[config.mk]
export PLATFORM = asap7
export DESIGN_NAME = instruction_fetch_controller
export DESIGN_NICKNAME = d
export VERILOG_FILES = /design/src/rtl/instruction_fetch_controller.sv
export SDC_FILE = /design/constraint.sdc
export NUM_CORES = 1
export LEC_CHECK = 0
export BUFFER_PORTS_ARGS = -buffer_cell BUFx2_ASAP7_75t_R
export CORE_MARGIN = 1
export CORE_UTILIZATION = 58
export CORNER = TC
export DETAILED_ROUTE_END_ITERATION = 10
export GPL_TIMING_DRIVEN = 0
export PLACE_DENSITY = 0.81
export SYNTH_ARGS = -nofsm -noshare
export SYNTH_HDL_FRONTEND = slang
export SYNTH_SLANG_ARGS = --single-unit
[constraint.sdc]
# times in ps, capacitances in fF
create_clock -name system_clock -period 360 [get_ports system_clock]
set_clock_uncertainty 15 [all_clocks]
set_input_delay 72 -clock system_clock [delete_from_list [all_inputs] [get_ports system_clock]]
set_output_delay 72 -clock system_clock [all_outputs]
set_load 1 [all_outputs]
[src/rtl/instruction_fetch_controller.sv]
`default_nettype none
// +--------------------------------------------------------------------------+
// | instruction_fetch_controller: PC owner, imem sequencer and fetch queue    |
// | Revision: 1.0                                                             |
// +--------------------------------------------------------------------------+
module instruction_fetch_controller #(
  parameter int          SIZE_EXP2    = 10,
  parameter logic [31:0] RESET_VECTOR = 32'h0000_0000,
  parameter int          QUEUE_DEPTH  = 2,
  parameter logic [31:0] HALT_WORD    = 32'h0000_000C
) (
  input  logic                 system_clock,
  input  logic                 reset,
  output logic [SIZE_EXP2-1:0] imem_address,
  input  logic [31:0]          imem_data,
  input  logic                 redirect_valid,
  input  logic [31:0]          redirect_pc,
  input  logic                 id_ready,
  output logic                 if_valid,
  output logic [31:0]          if_instruction,
  output logic [31:0]          if_pc,
  output logic                 halted,
  output logic [31:0]          fetch_count
);

  localparam int              PTR_W    = (QUEUE_DEPTH > 1) ? $clog2(QUEUE_DEPTH) : 1;
  localparam int              CNT_W    = $clog2(QUEUE_DEPTH + 1);
  localparam logic [PTR_W-1:0] PTR_LAST = PTR_W'(QUEUE_DEPTH - 1);
  localparam logic [CNT_W-1:0] CNT_FULL = CNT_W'(QUEUE_DEPTH);

  typedef enum logic [0:0] {
    ST_FETCH  = 1'b0,
    ST_HALTED = 1'b1
  } state_e;

  state_e           state_q, state_d;
  logic [31:0]      pc_q, pc_d;
  logic [PTR_W-1:0] head_q, head_d;
  logic [PTR_W-1:0] tail_q, tail_d;
  logic [CNT_W-1:0] count_q, count_d;
  logic [31:0]      fetch_count_q, fetch_count_d;

  logic [31:0] instr_q [QUEUE_DEPTH];
  logic [31:0] qpc_q   [QUEUE_DEPTH];

  logic w_pop;
  logic w_fetch;

  assign if_valid       = (count_q != '0);
  assign if_instruction = if_valid ? instr_q[head_q] : 32'h0;
  assign if_pc          = if_valid ? qpc_q[head_q] : 32'h0;
  assign halted         = (state_q == ST_HALTED);
  assign fetch_count    = fetch_count_q;
  assign imem_address   = pc_q[SIZE_EXP2+1:2];

  // A redirect kills both the pop and the fetch of its cycle.
  assign w_pop   = if_valid & id_ready & ~redirect_valid;
  assign w_fetch = (state_q == ST_FETCH) & ~redirect_valid &
                   ((count_q < CNT_FULL) | (if_valid & id_ready));

  always_comb begin
    state_d       = state_q;
    pc_d          = pc_q;
    head_d        = head_q;
    tail_d        = tail_q;
    count_d       = count_q;
    fetch_count_d = fetch_count_q;

    if (redirect_valid) begin
      head_d  = '0;
      tail_d  = '0;
      count_d = '0;
      pc_d    = redirect_pc & 32'hFFFF_FFFC;
      state_d = ST_FETCH;
    end else begin
      if (w_pop) begin
        head_d = (head_q == PTR_LAST) ? '0 : head_q + PTR_W'(1);
      end
      if (w_fetch) begin
        tail_d        = (tail_q == PTR_LAST) ? '0 : tail_q + PTR_W'(1);
        fetch_count_d = fetch_count_q + 32'd1;
        // The halt word is still handed to ID; only the PC stops advancing.
        if (imem_data == HALT_WORD) begin
          state_d = ST_HALTED;
        end else begin
          pc_d = pc_q + 32'd4;
        end
      end
      if (w_fetch && !w_pop) begin
        count_d = count_q + CNT_W'(1);
      end else if (w_pop && !w_fetch) begin
        count_d = count_q - CNT_W'(1);
      end
    end
  end

  always_ff @(posedge system_clock or posedge reset) begin
    if (reset) begin
      state_q       <= ST_FETCH;
      pc_q          <= RESET_VECTOR;
      head_q        <= '0;
      tail_q        <= '0;
      count_q       <= '0;
      fetch_count_q <= 32'h0;
    end else begin
      state_q       <= state_d;
      pc_q          <= pc_d;
      head_q        <= head_d;
      tail_q        <= tail_d;
      count_q       <= count_d;
      fetch_count_q <= fetch_count_d;
    end
  end

  // Payload storage needs no reset: entries are only visible while counted.
  always_ff @(posedge system_clock) begin
    if (w_fetch) begin
      instr_q[tail_q] <= imem_data;
      qpc_q[tail_q]   <= pc_q;
    end
  end

endmodule
`default_nettype wire

==> results of run 1 <==
logic make-up after synthesis:
family	after synthesis	synth area share
flip-flops	191	0.423
XOR/XNOR	33	0.0369
other	2	0.000601
AO/OA/AOI/OAI	263	0.201
buffers and inverters	231	0.0927
AND/OR/NAND/NOR	382	0.246
layout by cell type, fill, tap and decap left out, types with 6 or more instances in the layout:
cell type	n
AND2x2	58
AND3x1	19
AND4x1	8
AND5x1	6
AO21x1	80
AOI211x1	6
AOI21x1	20
BUFx10	17
BUFx2	254
BUFx3	48
BUFx4f	6
BUFx6f	13
DFFASRHQNx1	67
DFFHQNx1	124
INVx1	134
NAND2x1	132
NAND3x1	12
NOR2x1	59
NOR3x1	7
OA211x2	74
OA21x2	54
OA22x2	8
OR2x2	9
OR3x1	29
OR4x1	31
OR5x1	8
TIEHIx1	67
XNOR2x2	28
through the flow:
step,power [mW],setup slack (ps),hold WS [ps],TNS [ps],instances
after detailed placement,1.49,-33.4,38.7,-682,1457
final,2.05,-24.3,3.60,-1072,1547
after global placement,1.48,-31.4,38.1,-618,1455
after global routing,2.10,-31.6,0.0547,-1574,1547
after CTS,2.04,-19.7,0.468,-944,1539
after floorplan,1.34,25.2,37.1,0,1169
state kept, by name (all words and copies together) (netlist names):
name and cells:
instr_q 64, count_q 2, fetch_count 32, halted 1, pc_q 30, qpc_q 60, tail_q 1, head_q 1
final timing paths:
| path | cells after the start | from | endpoint |
|---|---|---|---|
| max | 6 | count_q[1] | if_instruction[29] |
| min | 2 | redirect_pc[2] | pc_q[2] |
| max reg2reg | 8 | count_q[1] | fetch_count[30] |
| min reg2reg | 1 | qpc_q[0][16] | qpc_q[0][16] |
| max in group asynchronous | 4 | reset | pc_q[27] |
| min in group asynchronous | 3 | reset | fetch_count[29] |
power breakdown:
group	internal [mW]	leakage (nW)	total, mW	switching [mW]
Clock	0.263	8.21	0.538	0.275
Sequential	0.793	39.6	0.882	0.0892
Combinational	0.341	98.0	0.629	0.287
layout make-up:
cell class | instances | share of cell area
repair buffers | 230 | 0.100
well taps | 116 | 0.0190
inverters | 135 | 0.0332
multi-input cells | 678 | 0.396
plain buffers | 96 | 0.0498
clock inverters | 13 | 0.0172
tie cells | 69 | 0.0169
flip-flops and latches | 191 | 0.346
clock buffers | 19 | 0.0225
repair_timing:
action / in CTS / in global routing
cloned: 2 / 0
hold endpoints to repair: 60 / 6
setup endpoints to repair: 62 / 63
setup buffers: 5 / 3
gates resized for setup: 66 / 12
pin swaps: 1 / 1
hold buffers: 43 / 6
metal layers:
layer,global-route usage,vias to the layer above
M7,0,-
M6,0,0
M5,0.0278,0
M4,0.0268,120
M3,0.267,844
M2,0.296,5960
M1,-,4208
==> metrics, run 1 <==
vias after detailed routing 11.1k; CP max FO 10; Crit. End Element primary output; clock root cell BUFx4; Top Ports around 180; synthesized instance count 1102; cell area after layout 178 µm²; slowest cell on the critical path DFFASRHQNx1; number of buffers created by CTS 17; Routed M3 length 1.72 mm; vias in the first global route 10.1k; Synth-to-Final Area Change 22.4%; H-tree Lvls 4; Least-Margin Pin Slew about 110 ps; DP Wirelength 2.51 mm; Crit path max-delay family buffers and inverters; WL M4 between 400 and 500 µm; max incr delay on CP 62 ps; GR Overflow Total 0; critical path cell sequence BUFx6f, NAND2x2, BUFx6f, BUFx6f, OA211x2, BUFx2; status finished, violations left; synthesized flop and latch total 191; max frequency around 2600 MHz; TritonCTS clock tree built; top-count cell post-synth INVx1; Finished Core Util 0.721; die width 17.8 µm; cell taking the most area after synthesis DFFHQNx1; row count 58; DR DRC count 0; Power Density 11500 nW/µm²; Max Slew Vio Count 0; Die Y ~18 µm; Clk Latency, worst-skew pair just under 90 ps; Post-synth top flop DFFHQNx1; slew margin rel. 0.650; yosys synthesis warning count 1; worst path required time 273 ps; worst min-delay path class input port to flop; die area 318 µm²; placed instance area 165 µm²; max layer used M5; PnR worst setup slack -24.3 ps; starting density of the core 0.590; wire length on M2 ~1.2 mm; area taken by multi-input logic gates 70.5 µm²; CP arrival just under 300 ps; mapped cell area 146 µm²; global placement routability congestion 0.585; DR WL/cell 2.20 µm; failing checks negative setup slack; peak supply drop 5.37 mV; most used cell, CP BUFx6f; CORE AREA 247 µm²; Pre-Repair DR Iteration Count 4; Buf+Inv Stages, Crit Path 4; first-pass GRT wire length 5.23 mm; share of cells above drive strength 1 0.420; worst setup path class flop to primary output; Starting DRT DRC Count approximately 230; DRT antenna net count 0; Commonest cells post-synth 135 x INVx1, 133 x NAND2x1, 124 x DFFHQNx1; storage element area between 60 and 70 µm²; Cell variety after synth 39; CP startpoint kind flop; CTS Buffer Depth 2; Syn Area/Cell 0.132 µm²; GRT Util Overall 0.127; final hold violation count 0; final critical-path share of the clock period 1.07; Final nets 1486; Post-synth ARST share 0.351; max-cap violations 0; top cells by area, synth DFFHQNx1 25%, DFFASRHQNx1 17%, NAND2x1 8.0%; RSZ-0062 raised after global routing true; largest net degree at the start of global routing 30; Seq/Total Area, Yosys 0.423; clock sinks 191; post-DR vias/cell 7.20; Fillers 1264; final-report setup violation count 59; share of the synthesized area in the top cell type 0.248; ant diodes 0; port bufs 170; Post-Route WL 3.40 mm; R2R setup slack 8 ps; leakage power approximately 150 nW; CTS clk-pin slew, worst paths 19 ps; Period minus WS final 384 ps
Power figures use the tool's default switching activity.
==> inputs of run 2 (changes only) <==
Settings changed: CORE_UTILIZATION 58 to 50, PLACE_DENSITY 0.81 to 0.72.
==> metrics, run 2 (synthesis results as in run 1) <==
status finished, violations left; failing checks negative setup slack; share of cells above drive strength 1 0.420; max frequency 2650 MHz; max-cap violations 0; commonest cells after routing, fill and taps aside 267 x BUFx2, 134 x INVx1, 132 x NAND2x1; Top Ports 176; leakage power 146 nW; starting density of the core 0.511; R2R setup slack 9 ps; Least-Margin Pin Slew between 100 and 150 ps; Reg power frac 0.428; worst path required time 273 ps; peak supply drop 3.94 mV; reg-to-reg startpoint pc_q[3]; clock root cell BUFx4; Final nets 1486; placed instance area roughly 170 µm²; Synth-to-Final Area Change 22.4%; gr busiest metal M2; GR Util M3 0.235; Layout Cells excl Fill between 1.5k and 2k; first-pass GRT wire length between 5 and 6 mm; worst setup path class flop to primary output; CP arrival 290 ps; DP Wirelength 2.54 mm; Biggest register instr_q; CTS clk-pin slew, worst paths 19 ps; final-report setup violation count 62; final hold violation count 0; final critical-path share of the clock period 1.05; Power Density 11600 nW/µm²; Finished Core Util 0.625; Pre-Repair DR Iteration Count 4; worst min-delay path class input port to async pin; number of buffers created by CTS 17; Crit. End Element primary output; M2 GRT Util 0.270; M4 usage 0.0293; Clk Latency, worst-skew pair 88 ps; Die Y 19.1 µm; vias after detailed routing around 11k; slew margin rel. 0.664; DR DRC count 0; critical path cell sequence BUFx6f, NAND2x2, BUFx6f, BUFx6f, OA211x2, BUFx2; Starting DRT DRC Count 283; commonest non-fill, non-tap cell in the layout BUFx2; DR WL/cell 2.23 µm; cell area after layout between 150 and 200 µm²; row count 62; port bufs 170; vias in the first global route about 10k; H-tree Lvls 4; total internal power around 1.4 mW; GRT Util Overall 0.115; Max Slew Vio Count 0; storage element area 61.6 µm²; ant diodes 0; global placement routability congestion 0.583; placed cell count 1465; clock sinks approximately 190; PnR worst setup slack -17.0 ps; CTS Buffer Depth 2; reg-to-reg endpoint pc_q[31]; combinational power share 0.304; clock share of power 0.268; GR Overflow Total 0; FF-to-FF path depth 7; max incr delay on CP roughly 61 ps; area taken by multi-input logic gates between 70 and 80 µm²; CORE AREA 285 µm²; DRT antenna net count 0; Psw 0.641 mW; WP depth 6; post-DR vias/cell 7.08; Period minus WS final 377 ps; number of flip-flops in the largest register 64; CP max FO 10; TritonCTS clock tree built; Fillers 1598; die area 363 µm²; CP startpoint kind flop; Post-Route WL 3.47 mm; Buf+Inv Stages, Crit Path 4; most used cell, CP BUFx6f; slowest cell on the critical path DFFASRHQNx1; Final TNS setup -720 ps; RSZ-0062 raised after global routing true; largest net degree at the start of global routing 26; die width between 15 and 20 µm; Switching Share 0.311; Crit path max-delay family buffers and inverters
run 2: changes by cell type in the layout (fill, tap and decap cells not counted), moves of 2 or more:
cell          delta
BUFx6f           +3
INVx5            +2
BUFx3           -14
BUFx2           +13
CKINVDCx6p67     -2
CKINVDCx5p33     +2
run 2: area by class of cell:
| type | instances | area share |
|---|---|---|
| multi-input cells | 678 | 0.396 |
| flip-flops and latches | 191 | 0.346 |
| well taps | 124 | 0.0203 |
| tie cells | 69 | 0.0169 |
| inverters | 135 | 0.0332 |
| clock inverters | 11 | 0.0129 |
| clock buffers | 21 | 0.0256 |
| plain buffers | 95 | 0.0496 |
| repair buffers | 231 | 0.100 |
run 2: worst register-to-register path: cells and delay by family, from the launching register on:
family	cells	stage delay (ps)
AO/OA/AOI/OAI	1	32
flip-flops	1	85
buffers and inverters	2	53
AND/OR/NAND/NOR	4	156
run 2: metrics by stage:
step	setup WS, ps	total power [mW]	hold WS, ps
floorplan	25.2	1.34	37.1
global route	-28.4	2.12	1.43
CTS	-19.1	2.06	0.346
global placement	-36.3	1.48	38.4
finish	-17.0	2.06	5.36
detailed placement	-37.1	1.49	38.8
run 2: worst max path at each step:
stage	slack, ps	startpoint	endpoint
finish	-17	count_q[1]	if_instruction[2]
global route	-28	count_q[1]	if_pc[15]
CTS	-19	count_q[1]	if_pc[15]
floorplan	25	imem_data[23]	halted
global placement	-36	imem_data[23]	pc_q[4]
detailed placement	-37	imem_data[23]	pc_q[4]
run 2: power by group through the flow:
stage          sequential [mW]  combinational [mW]  clock [mW]
2_1_floorplan            0.892               0.450           0
3_3_place_gp             0.901               0.581           0
3_5_place_dp             0.902               0.587           0
4_1_cts                  0.883               0.618       0.555
5_1_grt                  0.889               0.657       0.575
6_report                 0.882               0.626       0.553
run 2: layer usage:
metal | vias up | wire length (µm)
M7 | - | 0
M6 | 0 | 0
M5 | 0 | 83
M4 | 102 | 335
M3 | 681 | 1710
M2 | 6017 | 1340
M1 | 4208 | -
run 2: repair_timing:
item / CTS / global route
gates cloned: 1 / 1
setup buffers: 3 / 3
setup endpoints to repair: 62 / 62
hold buffers: 47 / 4
gates resized for setup: 52 / 16
endpoints found under the hold margin: 64 / 4
==> inputs of run 3 (changes only) <==
Settings changed: BUFFER_PORTS_ARGS -buffer_cell BUFx2_ASAP7_75t_R to -buffer_cell BUFx3_ASAP7_75t_R.
==> metrics, run 3 (synthesis results as in run 1) <==
vias after detailed routing between 10k and 15k; Period minus WS final 378 ps; number of flip-flops in the largest register 64; leakage power 155 nW; Least-Margin Pin Slew 98.2 ps; GR Overflow Total 0; Power Density 11600 nW/µm²; number of buffers created by CTS 17; overall power 2.11 mW; Worst Hold Depth 3; ant diodes 0; die area 363 µm²; failing checks negative setup slack; worst setup path class flop to primary output; global placement routability congestion 0.580; Crit. End Element primary output; Buf+Inv Stages, Crit Path 4; HP Start imem_data[15]; final hold violation count 0; storage element area 61.6 µm²; Crit path max-delay family buffers and inverters; DR WL/cell between 2 and 2.5 µm; first-pass GRT wire length 5.29 mm; port bufs 170; share of cells above drive strength 1 0.422; GR Util M3 0.234; largest net degree at the start of global routing 30; clock root cell BUFx4; DR DRC count 0; Pre-Repair DR Iteration Count 4; Finished Core Util 0.640; worst min-delay path class input port to flop; PnR worst setup slack -17.9 ps; Starting DRT DRC Count approximately 260; most used cell, CP BUFx12f; commonest cells after routing, fill and taps aside 181 x BUFx3, 134 x INVx1, 132 x NAND2x1; final-report setup violation count 62; Post-Route WL ~3.5 mm; CP startpoint kind flop; DP Wirelength 2.54 mm; DRT antenna net count 0; FF-to-FF path depth 8; peak supply drop 4.57 mV; post-DR vias/cell about 7.1; critical path cell sequence BUFx6f, NAND2x2, BUFx12f, BUFx12f, OA211x2, BUFx3; Hold EP instr_q[0][15]; max incr delay on CP 61 ps; Top Ports 176; Clk Latency, worst-skew pair approximately 90 ps; CTS clk-pin slew, worst paths 25 ps; final critical-path share of the clock period 1.05; CP arrival 291 ps; H-tree Lvls 4; reg-to-reg endpoint fetch_count[28]; starting density of the core 0.511; CP max FO 10; Biggest register instr_q; Final nets 1491; RSZ-0062 raised after global routing true; Fillers roughly 1.5k; max-cap violations 0; Final TNS setup -802 ps; clock sinks 191; CORE AREA ~280 µm²; slew margin rel. 0.693; slowest cell on the critical path DFFASRHQNx1; Die Y 19.1 µm; Hold Slack about 3.3 ps; CTS Buffer Depth 2; gr busiest metal M2; M4 usage 0.0362; worst path required time 273 ps; status finished, violations left; max frequency 2650 MHz; GRT Util Overall 0.115; commonest non-fill, non-tap cell in the layout BUFx3; Synth-to-Final Area Change 25.3%; reg-to-reg startpoint count_q[1]; R2R setup slack 9 ps; row count between 60 and 70; Max Slew Vio Count 0; TritonCTS clock tree built; area taken by multi-input logic gates 70.5 µm²; vias in the first global route 10.2k; die width 19.1 µm; M2 GRT Util 0.264
-- run 3: changes by cell type in the layout (fill, tap and decap cells not counted), moves of 2 or more --
| cell | change |
|---|---|
| BUFx12f | +6 |
| INVx5 | -3 |
| BUFx2 | -148 |
| BUFx3 | +147 |
| CKINVDCx8 | +4 |
| CKINVDCx5p33 | -2 |
-- run 3: routing by layer --
layer,part of all wire,vias to the layer above,wire [µm]
M2,0.37,6100,1290
M3,0.49,724,1710
M5,0.027,0,95
M4,0.11,111,382
M6,0,0,0
M1,-,4217,-
M7,0,-,0
-- run 3: layout make-up --
class / count / share of cell area
buffer: 96 / 0.0525
clock buffer: 19 / 0.0233
tie: 69 / 0.0166
sequential: 191 / 0.338
multi-input combinational: 678 / 0.387
inverter: 135 / 0.0325
clock inverter: 13 / 0.0188
timing repair buffer: 235 / 0.113
tap: 124 / 0.0198
-- run 3: power by group --
group          leakage (nW)  internal [mW]  total (mW)  switching [mW]
sequential             39.6          0.792       0.882          0.0892
clock                  8.86          0.282       0.566           0.284
combinational           106          0.370       0.661           0.291
total                   155           1.44        2.11           0.665
-- run 3: repair_timing --
action / CTS / global route
hold buffers: 51 / 4
setup buffers: 5 / 0
setup endpoints to repair: 62 / 62
resized for setup: 45 / 16
hold endpoints to repair: 69 / 8
gates cloned: 2 / 1
-- run 3: worst max-delay path by stage --
stage / start / endpoint / slack (ps) / cells past startpoint
2_1_floorplan: imem_data[23] / halted / 25 / 7
3_3_place_gp: imem_data[23] / pc_q[4] / -34 / 8
4_1_cts: count_q[1] / if_pc[15] / -19 / 6
5_1_grt: count_q[1] / if_instruction[30] / -28 / 6
3_5_place_dp: imem_data[23] / pc_q[26] / -33 / 8
6_report: count_q[1] / if_instruction[30] / -18 / 6
-- run 3: tightest hold or removal path: stages --
cell    delay [ps]
BUFx2           15
BUFx3           18
AO21x1          20
-- run 3: metrics by stage --
stage	worst slack, ps	cell area (µm²)	cells
global route	-28.5	182	1560
global placement	-34.1	167	1463
floorplan	25.2	148	1169
finish	-17.9	182	1560
detailed placement	-33.1	168	1465
CTS	-19.4	181	1555
